--- src/rtl/mem_access_stage.sv ---
// mem_access_stage: pipeline MEM stage between the EX/MEM register and a
// word-wide data memory. Byte-addressed loads/stores become word accesses.
// Sub-word loads are extracted and extended from the read word. Byte and
// half stores run as a two-cycle read-modify-write (IDLE read, MERGE write)
// and stall upstream during the read cycle.
// Optional feature macro: MISALIGN_TRAP_EN (trap misaligned half/word
// accesses instead of aligning them down).
module mem_access_stage #(
  parameter int ADDR_W = 10,
  parameter int DATA_W = 32   // only 32 is supported
) (
  input  logic              clk,
  input  logic              reset,
  input  logic              in_valid,
  input  logic              in_load,
  input  logic              in_store,
  input  logic [1:0]        in_size,
  input  logic              in_unsigned,
  input  logic [31:0]       in_addr,
  input  logic [DATA_W-1:0] in_wdata,
  input  logic [DATA_W-1:0] in_alu_result,
  input  logic [4:0]        in_rd,
  input  logic              in_regwrite,
  output logic              stall,
  output logic              mem_read,
  output logic              mem_write,
  output logic [ADDR_W-1:0] mem_addr,
  output logic [DATA_W-1:0] mem_din,
  input  logic [DATA_W-1:0] mem_dout,
  output logic              wb_valid,
  output logic [4:0]        wb_rd,
  output logic              wb_regwrite,
  output logic [DATA_W-1:0] wb_data,
  output logic              misalign_err
);

  typedef enum logic {IDLE, MERGE} state_t;

  state_t            state_q;
  logic [DATA_W-1:0] old_q;
  logic              wb_valid_q;
  logic [4:0]        wb_rd_q;
  logic              wb_regwrite_q;
  logic [DATA_W-1:0] wb_data_q;
  logic              err_q;

  logic              is_load;
  logic              is_store;
  logic              size_half;
  logic              size_word;
  logic              sub_store;
  logic              misaligned;
  logic              idle;
  logic [1:0]        lane;
  logic [7:0]        byte_sel;
  logic [15:0]       half_sel;
  logic [DATA_W-1:0] load_ext;
  logic [DATA_W-1:0] merged;
  logic              unused_addr_hi;

  // Address bits above the memory range only wrap; they are deliberately ignored.
  assign unused_addr_hi = ^in_addr[31:ADDR_W+2];

  // Request decode: store wins over load, nothing happens without in_valid.
  always_comb begin
    is_store  = in_valid & in_store;
    is_load   = in_valid & in_load & ~in_store;
    size_word = in_size[1];
    size_half = (in_size == 2'b01);
    sub_store = is_store & ~size_word;
    idle      = (state_q == IDLE);
  end

`ifdef MISALIGN_TRAP_EN
  // Misaligned half/word accesses are trapped and never reach memory.
  assign misaligned = (is_load | is_store) &
                      ((size_half & in_addr[0]) | (size_word & (in_addr[1:0] != 2'b00)));
`else
  // Misaligned accesses are silently aligned down through the lane select.
  assign misaligned = 1'b0;
`endif

  // Lane offset inside the word, with the offending low bits forced to zero.
  always_comb begin
    lane = in_addr[1:0];
    if (size_word) begin
      lane = 2'b00;
    end else if (size_half) begin
      lane = {in_addr[1], 1'b0};
    end
  end

  // Little-endian lane extraction and sign/zero extension of load data.
  always_comb begin
    byte_sel = mem_dout[{lane, 3'b000} +: 8];
    half_sel = mem_dout[{lane[1], 4'b0000} +: 16];
    if (size_word) begin
      load_ext = mem_dout;
    end else if (size_half) begin
      load_ext = {{16{~in_unsigned & half_sel[15]}}, half_sel};
    end else begin
      load_ext = {{24{~in_unsigned & byte_sel[7]}}, byte_sel};
    end
  end

  // Replace the selected lane of the captured word with the store data.
  always_comb begin
    merged = old_q;
    if (size_half) begin
      merged[{lane[1], 4'b0000} +: 16] = in_wdata[15:0];
    end else begin
      merged[{lane, 3'b000} +: 8] = in_wdata[7:0];
    end
  end

  // Memory strobes follow the held request; reset suppresses every strobe,
  // which also drops a pending MERGE write.
  always_comb begin
    mem_read  = ~reset & idle & ~misaligned & (is_load | sub_store);
    mem_write = ~reset & ((idle & ~misaligned & is_store & size_word) | (~idle & in_valid));
    stall     = ~reset & idle & ~misaligned & sub_store;
    mem_addr  = in_addr[ADDR_W+1:2];
    mem_din   = idle ? in_wdata : merged;
  end

  // RMW state machine and registered MEM/WB slot.
  always_ff @(posedge clk) begin
    if (reset) begin
      state_q       <= IDLE;
      old_q         <= '0;
      wb_valid_q    <= 1'b0;
      wb_rd_q       <= 5'd0;
      wb_regwrite_q <= 1'b0;
      wb_data_q     <= '0;
      err_q         <= 1'b0;
    end else begin
      err_q <= 1'b0;
      case (state_q)
        IDLE: begin
          wb_rd_q <= in_rd;
          if (misaligned) begin
            wb_valid_q    <= 1'b1;
            wb_regwrite_q <= 1'b0;
            wb_data_q     <= in_addr;
            err_q         <= 1'b1;
          end else if (sub_store) begin
            // Read half of the RMW: the slot stays empty until the write.
            old_q         <= mem_dout;
            state_q       <= MERGE;
            wb_valid_q    <= 1'b0;
            wb_regwrite_q <= 1'b0;
          end else if (is_store) begin
            wb_valid_q    <= 1'b1;
            wb_regwrite_q <= 1'b0;
            wb_data_q     <= in_alu_result;
          end else if (is_load) begin
            wb_valid_q    <= 1'b1;
            wb_regwrite_q <= in_regwrite;
            wb_data_q     <= load_ext;
          end else begin
            wb_valid_q    <= in_valid;
            wb_regwrite_q <= in_regwrite;
            wb_data_q     <= in_alu_result;
          end
        end
        MERGE: begin
          state_q       <= IDLE;
          wb_valid_q    <= 1'b1;
          wb_rd_q       <= in_rd;
          wb_regwrite_q <= 1'b0;
          wb_data_q     <= in_alu_result;
        end
        default: state_q <= IDLE;
      endcase
    end
  end

  assign wb_valid     = wb_valid_q;
  assign wb_rd        = wb_rd_q;
  assign wb_regwrite  = wb_regwrite_q;
  assign wb_data      = wb_data_q;
  assign misalign_err = err_q;

endmodule

--- config.mk ---
export PLATFORM = ihp-sg13g2
export DESIGN_NAME = mem_access_stage
export DESIGN_NICKNAME = d
export VERILOG_FILES = /design/src/rtl/mem_access_stage.sv
export SDC_FILE = /design/constraint.sdc
export NUM_CORES = 1
export LEC_CHECK = 0
export BUFFER_PORTS_ARGS = -buffer_cell sg13g2_buf_2
export CORE_MARGIN = 22
export CORE_UTILIZATION = 38
export DETAILED_ROUTE_END_ITERATION = 6
export MAX_ROUTING_LAYER = Metal4
export PLACE_DENSITY = 0.76
export SLEW_MARGIN = 20
export SYNTH_ARGS = -nofsm -noshare
export SYNTH_HDL_FRONTEND = slang
export SYNTH_SLANG_ARGS = --single-unit
--- constraint.sdc ---
create_clock -name clk -period 1.7 [get_ports clk]
set_clock_uncertainty 0.1 [all_clocks]
set_input_delay 0.085 -clock clk [delete_from_list [all_inputs] [get_ports clk]]
set_output_delay 0.085 -clock clk [all_outputs]
set_load 0.01 [all_outputs]
# == Word level (Yosys, flattened, before mapping) ==
# Index checks and enable logic that the tools add are counted.
# totals
regBits,72
inputBits,142
output_inout_bits,85
elab_cells,58
# op_classes
n_addsub,2
eq_ne,2
shift,6
mux,21
bitwise,20
n_reduce_logical,1
# ops
operator,n
$mux 32,7
$bwmux 32,2
$pmux 32 s2,1
$shift 16x7->32 const A,1
$shift 8x7->32 const A,1
$shiftx 16x7->32,1
$shiftx 32x6->16,1
$shiftx 32x6->8,1
$shiftx 8x7->32,1
$neg 5->7,2
$and 1x1->1,13
$mux 1,7
$pmux 1 s2,3
$not 1->1,5
$eq 2x1->1 const B,1
$mux 2,1
$ne 2x2->1 const B,1
$or 1x1->1,2
$reduce_and 2->1,1

# == Longest topological paths before layout ==
# Gate-level depths: netlist of run 1.
# logic_depth
word_depth,11
depth_mapped,9
depth_no_buf,5

# == Least setup slack after synthesis of run 1 ==
# No wires, ideal clock.
# synth_path
path_type,register to register
startpoint,reg state_q
endpoint,"reg wb_data_q[20], in the netlist wb_data[20]"
setup_time_ns,0.126
t_arrival_ns,0.911
t_required_ns,1.474
setup_slack_ns,0.563
path_stages_with_launch,8
n_path_buf,2
synth_period_minus_slack_ns,1.137
cell_sequence,dfrbpq_1 -> nor2b_2 -> and3_1 -> buf_4 -> o21ai_1 -> nor3_2 -> buf_8 -> a22oi_1
# synth_via
elab_chain_cells,2
elab_cells_between_ends,3
cone_classes,1 x eq/ne; 1 x mux; 1 x bitwise
# synth_lines
item,line_no,rtl
"start, declared",39,state_t state_q;
"start signal, assigned",129,state_q <= IDLE;
"start signal, assigned",149,state_q <= MERGE;
"start signal, assigned",167,state_q <= IDLE;
$not 1->1 (no source line),n/a,
$pmux 32 s2 / $ne 2x2->1 (equally long branches),n/a,
"end signal, assigned",144,wb_data_q <= in_addr;
"end signal, assigned",155,wb_data_q <= in_alu_result;
"end signal, assigned",159,wb_data_q <= load_ext;
"end, declared",44,logic [DATA_W-1:0] wb_data_q;
# Several ways; a longest one is shown, not always the timed one.
# A chain may end at the register's enable or synchronous reset.

# == Worst setup path in the final report of run 1 ==
# layout_path
startpoint,reg state_q
endpoint,out mem_din[28]
# layout_via
elab_chain_cells,1
# layout_lines
item,line_no,rtl
$mux 32,123,mem_din = idle ? in_wdata : merged;
"end, declared",28,"output logic [DATA_W-1:0] mem_din,"
# Every way passes these cells.

==> summary.md, run 1 <==
| Metric | Value |
|---|---|
| Status | `finished, violations left` |
| Failing checks | `design-rule violations, max-fanout violations` |
| Startpoint types | `flip-flop` |
| P_leak | `632 nW` |
| Number of port buffers | `185` |
| Compound-Gate Fraction of Synth Area | `0.251` |
| Fraction of layout cells with a size suffix above 1 | `0.232` |
| Worst-skew pair later-pin latency | `290 ps` |
| Simple-gate area share of the yosys netlist | `0.190` |
| Final period demand of the worst path | `1580 ps` |
| Max cap viols | `0` |
| Fill count | `1159` |
| Grt total ovfl | `0` |
| Buffers from clock root to sink, at most | `2` |
| Final instance area | `12300 sq um` |
| HPWL after DPL | `20.2 mm` |
| Final Hold Violating Endpoints | `0` |
| Site Rows | `38` |
| Tot Pwr | `5.11 mW` |
| FF-to-FF path depth | `6` |
| Setup crit end kind | `output port` |
| Register Area | `3530 sq um` |
| Data required time of the worst path | `1510 ps` |
| Worst-path maximum fanout | `7` |
| Synthesized instance count | `587` |
| FF-to-FF Start | `state_q` |
| Worst setup endpoint | `mem_din[28]` |
| Worst slew margin | `0.861` |
| Hold path start | `in_alu_result[12]` |
| Clk pin slew, worst setup/hold paths | `30 ps` |
| Max-slew violations | `0` |
| # setup viols final | `0` |
| Setup_tns | `0 ps` |
| I/O Pins | `227` |
| Worst Tran Pin Value | `350 ps` |
| Number of diodes | `0` |
| Vias per Instance | `5.52` |
| Tapcell Cnt | `0` |
| Syn Area/Cell | `13.9 sq um` |
| Largest net degree at the start of global routing | `17` |
| Mux share of post-synthesis cell area | `0.0377` |
| Maximum clock frequency | `635 MHz` |
| Critical path type | `flip-flop to output port` |
| Power Density | `416 nW/um^2` |
| Synth Cell Area | `8180 sq um` |
| Via count | `5175` |
| Overall routing resource usage | `0.133` |
| Core Util, Final | `0.584` |
| DRC | `2` |
| Die Span X | `191 um` |
| Vias in the first global route | `5384` |
| Largest family of logic cells by synthesized area | `compound AO/OA/AOI/OAI gates` |
| Post-route clock period utilization | `0.927` |
| Crit path DAT | `1390 ps` |
| Antenna-violating nets left | `0` |
| Die Y | `191 um` |
| Total Routed Length | `25.9 mm` |
| Gpl congestion | `0.747` |
| Area of the multi-input gates | `3930 sq um` |
| RSZ-0062 raised after global routing | `no` |
| Core ar. | `21000 sq um` |
| Avg WL per Cell | `27.6 um` |
| Clock Sinks | `72` |
| R2r setup slk | `150 ps` |
| Initial DRT Pass Iterations | `7` |
| Max-fanout violation count | `1` |
| Initial Util | `0.389` |
| Total CTS buffers | `17` |
| CP Launch Point | `state_q` |
| Worst vdd ir | `0.0130 V` |
| First-pass GRT wire length | `38.6 mm` |
| Root Buffer | `buf_8` |
| Nets | `1073` |
| Synth cell types | `30` |
| Sequential-to-total area share from yosys stat | `0.431` |
| Die area | `36400 sq um` |
| Min-delay worst type | `input pin to flip-flop` |
| Starting DRC count in detailed routing | `316` |
| RR Endpoint | `wb_regwrite` |
| Yosys warning total | `1` |
| Layout area overhead | `50.2%` |
| XOR/XNOR Fraction of Synth Area | `0` |
| #FFs+latches synth | `72` |
| CTS tree | `built` |
| Initial antenna violation count | `0` |
| Placed inst area | `10300 sq um` |
| Htree depth | `4` |
==> metrics by stage <==
stage,worst slack [ps],hold slack (ps),cells
after floorplan,563,55.5,658
after global routing,17.2,17.9,937
after detailed placement,197,70.0,840
after global placement,256,70.0,840
final,125,15.3,937
after CTS,17.5,11.2,937
==> synth_stat cells, drive strengths merged <==
master / n / area share
nand2: 118 / 0.10
inv: 40 / 0.027
tielo: 1 / 0.00089
a22oi: 41 / 0.054
nand2b: 12 / 0.014
mux2: 17 / 0.038
nor2: 18 / 0.016
a21o: 8 / 0.012
nor4: 1 / 0.0013
nand3: 3 / 0.0033
dfrbpq: 72 / 0.43
tiehi: 1 / 0.00089
and3: 1 / 0.0016
nand3b: 1 / 0.0016
o21ai: 55 / 0.061
nor2b: 17 / 0.020
and2: 18 / 0.020
nor3: 4 / 0.0053
buf: 61 / 0.061
a221oi: 22 / 0.039
a21oi: 75 / 0.085
or3: 1 / 0.0016
==> what timing repair did <==
| item | in CTS | in global routing |
|---|---|---|
| endpoints found under the setup margin | 3 | 6 |
| hold buffers | 72 | 0 |
| resized for setup | 1 | 4 |
| endpoints found under the hold margin | 67 | 0 |
| setup buffers | 0 | 0 |
==> kinds of logic after synthesis <==
group / count (synthesis)
DFF: 72
AOI/OAI and AO/OA: 201
muxes: 17
other: 2
buffers and inverters: 101
and+or+nand+nor: 194
==> sequential cells by signal, indices dropped and copies added, names as in the netlist <==
signal       count
wb_valid         1
state_q          1
wb_regwrite      1
old_q           32
wb_data         32
wb_rd            5
==> placed cells by master (no fill, tap or decap) <==
master / count
buf_2: 191
nand2_1: 118
a21oi_1: 73
dlygate4sd3_1: 72
dfrbpq_1: 72
tiehi: 72
o21ai_1: 55
buf_1: 52
inv_1: 48
a22oi_1: 41
a221oi_1: 22
and2_1: 18
mux2_1: 17
nor2_1: 16
buf_16: 16
nor2b_1: 15
nand2b_1: 11
a21o_1: 8
nand3_1: 3
nor3_1: 3
nor2b_2: 2
nor2_2: 2
a21oi_2: 2
nand2b_2: 1
or3_1: 1
nand3b_1: 1
and3_1: 1
nor3_2: 1
nor4_2: 1
tielo: 1
buf_8: 1
==> layer usage <==
layer	global-route usage	up-vias	part of all wire	routed length [um]
Metal1	-	2677	-	-
Metal2	0.231	2343	0.50	12900
Metal3	0.154	155	0.46	11900
Metal4	0.00641	0	0.043	1120
Metal5	-	-	0	0
==> worst max-delay path: stages (launching register included) <==
cell and delay, ps:
dfrbpq_1 250, buf_2 170, buf_2 140, buf_2 130
buf_1 140, mux2_1 180, buf_2 90
==> where the power goes <==
part	internal [mW]	switching (mW)
combinational	0.328	0.340
clock	1.42	0.597
sequential	2.40	0.0290
total	4.14	0.966
==> area by class of cell <==
class / count / share of cell area
clock buffers: 17 / 0.0610
tie cells: 73 / 0.0431
inverters: 40 / 0.0177
multi-input cells: 412 / 0.320
repair buffers: 315 / 0.268
flip-flops and latches: 72 / 0.287
clock inverters: 8 / 0.00355
==> worst min path at each step <==
stage,to,depth (start not counted)
6_report,wb_data[12],4
2_1_floorplan,wb_regwrite,1
3_5_place_dp,mem_addr[7],0
5_1_grt,wb_data[8],4
3_3_place_gp,mem_addr[7],0
4_1_cts,wb_data[9],4
(Power assumes the default switching activity.)
==> inputs of run 2 (changes only) <==
--- a/config.mk
+++ b/config.mk
@@ -8,6 +8,7 @@
 export BUFFER_PORTS_ARGS = -buffer_cell sg13g2_buf_2
 export CORE_MARGIN = 22
 export CORE_UTILIZATION = 38
+export CTS_BUF_LIST = sg13g2_buf_2
 export DETAILED_ROUTE_END_ITERATION = 6
 export MAX_ROUTING_LAYER = Metal4
 export PLACE_DENSITY = 0.76
==> run 2 against run 1 <==
Net effect: the run ends with max-fanout violations unresolved; non-clock buffer count is 8 higher; first-iteration DRC count down 11%; register-to-register slack gained 40 ps; combinational power increased by 1%; maximum frequency rose by 2.4%; worst setup slack better by 37 ps; die area unchanged; final cell count grew 0.85%; critical path depth grew 2; sequential share of layout area up 1.2 points.
==> summary.md, run 2 (same netlist as run 1, synthesis figures left out) <==
| Metric | Value |
|---|---|
| Status | `finished, violations left (unchanged)` |
| Failing checks | `max-fanout violations (was design-rule violations, max-fanout violations)` |
| P_leak | `644 nW (was 632 nW)` |
| Tapcell Cnt | `0 (unchanged)` |
| Die area | `36400 sq um (unchanged)` |
| Vias in the first global route | `5406 (was 5384)` |
| HPWL after DPL | `20.2 mm (unchanged)` |
| Number of port buffers | `185 (unchanged)` |
| Post-route clock period utilization | `0.905 (was 0.927)` |
| Metal4 WL post-DR | `1.42 mm (was 1.12 mm)` |
| Clock Sinks | `72 (unchanged)` |
| Max-fanout violation count | `1 (unchanged)` |
| Worst Tran Pin Value | `386 ps (was 350 ps)` |
| Min-delay worst type | `input pin to flip-flop (unchanged)` |
| Worst-path maximum fanout | `4 (was 7)` |
| FF-to-FF path depth | `6 (unchanged)` |
| Worst vdd ir | `0.00687 V (was 0.0130 V)` |
| Htree depth | `4 (unchanged)` |
| First-pass GRT wire length | `38.2 mm (was 38.6 mm)` |
| Layout area overhead | `44.5% (was 50.2%)` |
| Metal3 Wirelength | `11.8 mm (was 11.9 mm)` |
| WL Metal2 | `12.7 mm (was 12.9 mm)` |
| Nets | `1081 (was 1073)` |
| Crit path DAT | `1660 ps (was 1390 ps)` |
| Data required time of the worst path | `1820 ps (was 1510 ps)` |
| Slowest cell on the critical path | `dlygate4sd3_1 (was dfrbpq_1)` |
| Maximum clock frequency | `650 MHz (was 635 MHz)` |
| Setup crit end kind | `flip-flop (was output port)` |
| I/O Pins | `227 (unchanged)` |
| Max-slew violations | `0 (unchanged)` |
| Max cap viols | `0 (unchanged)` |
| Final Hold Violating Endpoints | `0 (unchanged)` |
| Total Routed Length | `25.9 mm (about the same)` |
| Clk pin slew, worst setup/hold paths | `70 ps (was 30 ps)` |
| FF-to-FF Start | `state_q (unchanged)` |
| Final period demand of the worst path | `1540 ps (was 1580 ps)` |
| Setup_tns | `0 ps (unchanged)` |
| Commonest non-fill, non-tap cell in the layout | `buf_2 (unchanged)` |
| Via count | `5253 (was 5175)` |
| RSZ-0062 raised after global routing | `no (unchanged)` |
| Pre-CTS WS | `197 ps (unchanged)` |
| Starting DRC count in detailed routing | `280 (was 316)` |
| Fraction of layout cells with a size suffix above 1 | `0.232 (about the same)` |
| Power Density | `312 nW/um^2 (was 416 nW/um^2)` |
| Buffers from clock root to sink, at most | `2 (unchanged)` |
| R2r setup slk | `190 ps (was 150 ps)` |
| Site Rows | `38 (unchanged)` |
| WP depth | `8 (was 6)` |
| Total CTS buffers | `17 (unchanged)` |
| WP buf/inv | `5 (unchanged)` |
| Delay-heaviest family, CP | `buffers and inverters (unchanged)` |
| Avg WL per Cell | `27.4 um (was 27.6 um)` |
| Cell mode on critical path | `dlygate4sd3_1 (was buf_2)` |
| Root Buffer | `buf_2 (was buf_8)` |
| Worst setup endpoint | `old_q[30] (was mem_din[28])` |
| Initial DRT Pass Iterations | `7 (unchanged)` |
| # setup viols final | `0 (unchanged)` |
| Placed inst area | `10300 sq um (unchanged)` |
| Worst slew margin | `0.846 (was 0.861)` |
| Die Span X | `191 um (unchanged)` |
| DRC | `0 (was 2)` |
| Hold slack | `45.9 ps (was 15.3 ps)` |
| Startpoint types | `input pin (was flip-flop)` |
| Vias per Instance | `5.56 (was 5.52)` |
| Core ar. | `21000 sq um (unchanged)` |
| Initial antenna violation count | `0 (unchanged)` |
| Worst-skew pair later-pin latency | `330 ps (was 290 ps)` |
| Die Y | `191 um (unchanged)` |
| Critical Path Max Stage Delay | `370 ps (was 250 ps)` |
| Overall routing resource usage | `0.132 (was 0.133)` |
| Antenna-violating nets left | `0 (unchanged)` |
| Final instance area | `11800 sq um (was 12300 sq um)` |
| CP Launch Point | `in_store (was state_q)` |
| RR Endpoint | `wb_regwrite (unchanged)` |
| Critical path type | `input pin to flip-flop (was flip-flop to output port)` |
| Most frequent cells in the layout | `buf_2, nand2_1, dlygate4sd3_1 (was buf_2, nand2_1, a21oi_1)` |
| Setup WS post-layout | `161 ps (was 125 ps)` |
| Initial Util | `0.389 (unchanged)` |
| Number of diodes | `0 (unchanged)` |
| Critical-path cell list | `dlygate4sd3_1, buf_2, inv_1, nor4_1, buf_1, nand2_1, a21oi_1, dlygate4sd3_1 (was buf_2, buf_2, buf_2, buf_1, mux2_1, buf_2)` |
| CTS tree | `built (unchanged)` |
| Gpl congestion | `0.747 (unchanged)` |
| Largest net degree at the start of global routing | `17 (unchanged)` |
| Grt total ovfl | `0 (unchanged)` |
-- run 2: changes by cell type in the layout (fill, tap and decap cells not counted), sizes merged --
cell         before  now
dlygate4sd3      72   80
-- run 2: layout make-up --
type / count / area, sq um
clock inverters: 8 / 43.5
tie cells: 73 / 530
repair buffers: 323 / 3420
flip-flops and latches: 72 / 3530
multi-input cells: 412 / 3920
inverters: 40 / 218
fillers: 1204 / 9220
clock buffers: 17 / 154
-- run 2: timing repair --
action                                  CTS  global route
hold buffers                             78             2
gates resized for setup                   2             5
endpoints found under the setup margin    4             8
hold endpoints to repair                 71             2
setup buffers                             0             0
-- run 2: how the worst min path moves through the flow --
stage | from | end | slack (ps) | depth (start not counted)
finish | in_size[1] | wb_data[24] | 50 | 4
global placement | in_addr[9] | mem_addr[7] | 70 | 0
CTS | in_store | state_q | 5 | 4
global route | in_size[1] | wb_data[20] | 5 | 4
detailed placement | in_addr[9] | mem_addr[7] | 70 | 0
floorplan | in_valid | wb_regwrite | 60 | 1
-- run 2: worst reg2reg max path, stage delays in order (launching register included) --
cell and delay (ps):
dfrbpq_2 230, buf_2 130, nor2_1 70, nand2_1 60, dlygate4sd3_1 380, a21oi_1 70, dlygate4sd3_1 370
-- run 2: through the flow --
stage                     power [mW]  cells  utilization
final                           3.69    945        0.562
after global routing            3.84    945        0.562
after CTS                       3.69    943        0.560
after detailed placement        3.00    840        0.490
after global placement          2.99    840        0.490
after floorplan                 2.73    658            -
-- run 2: where the power goes --
group | switching [mW] | internal (mW)
Sequential | 0.0286 | 2.38
Combinational | 0.340 | 0.337
Clock | 0.395 | 0.209
-- run 2: routing by layer --
metal / GRT usage / vias to the layer above / part of all wire
Metal4: 0.00899 / 0 / 0.055
Metal1: - / 2690 / -
Metal3: 0.151 / 188 / 0.46
Metal5: - / - / 0
Metal2: 0.229 / 2375 / 0.49
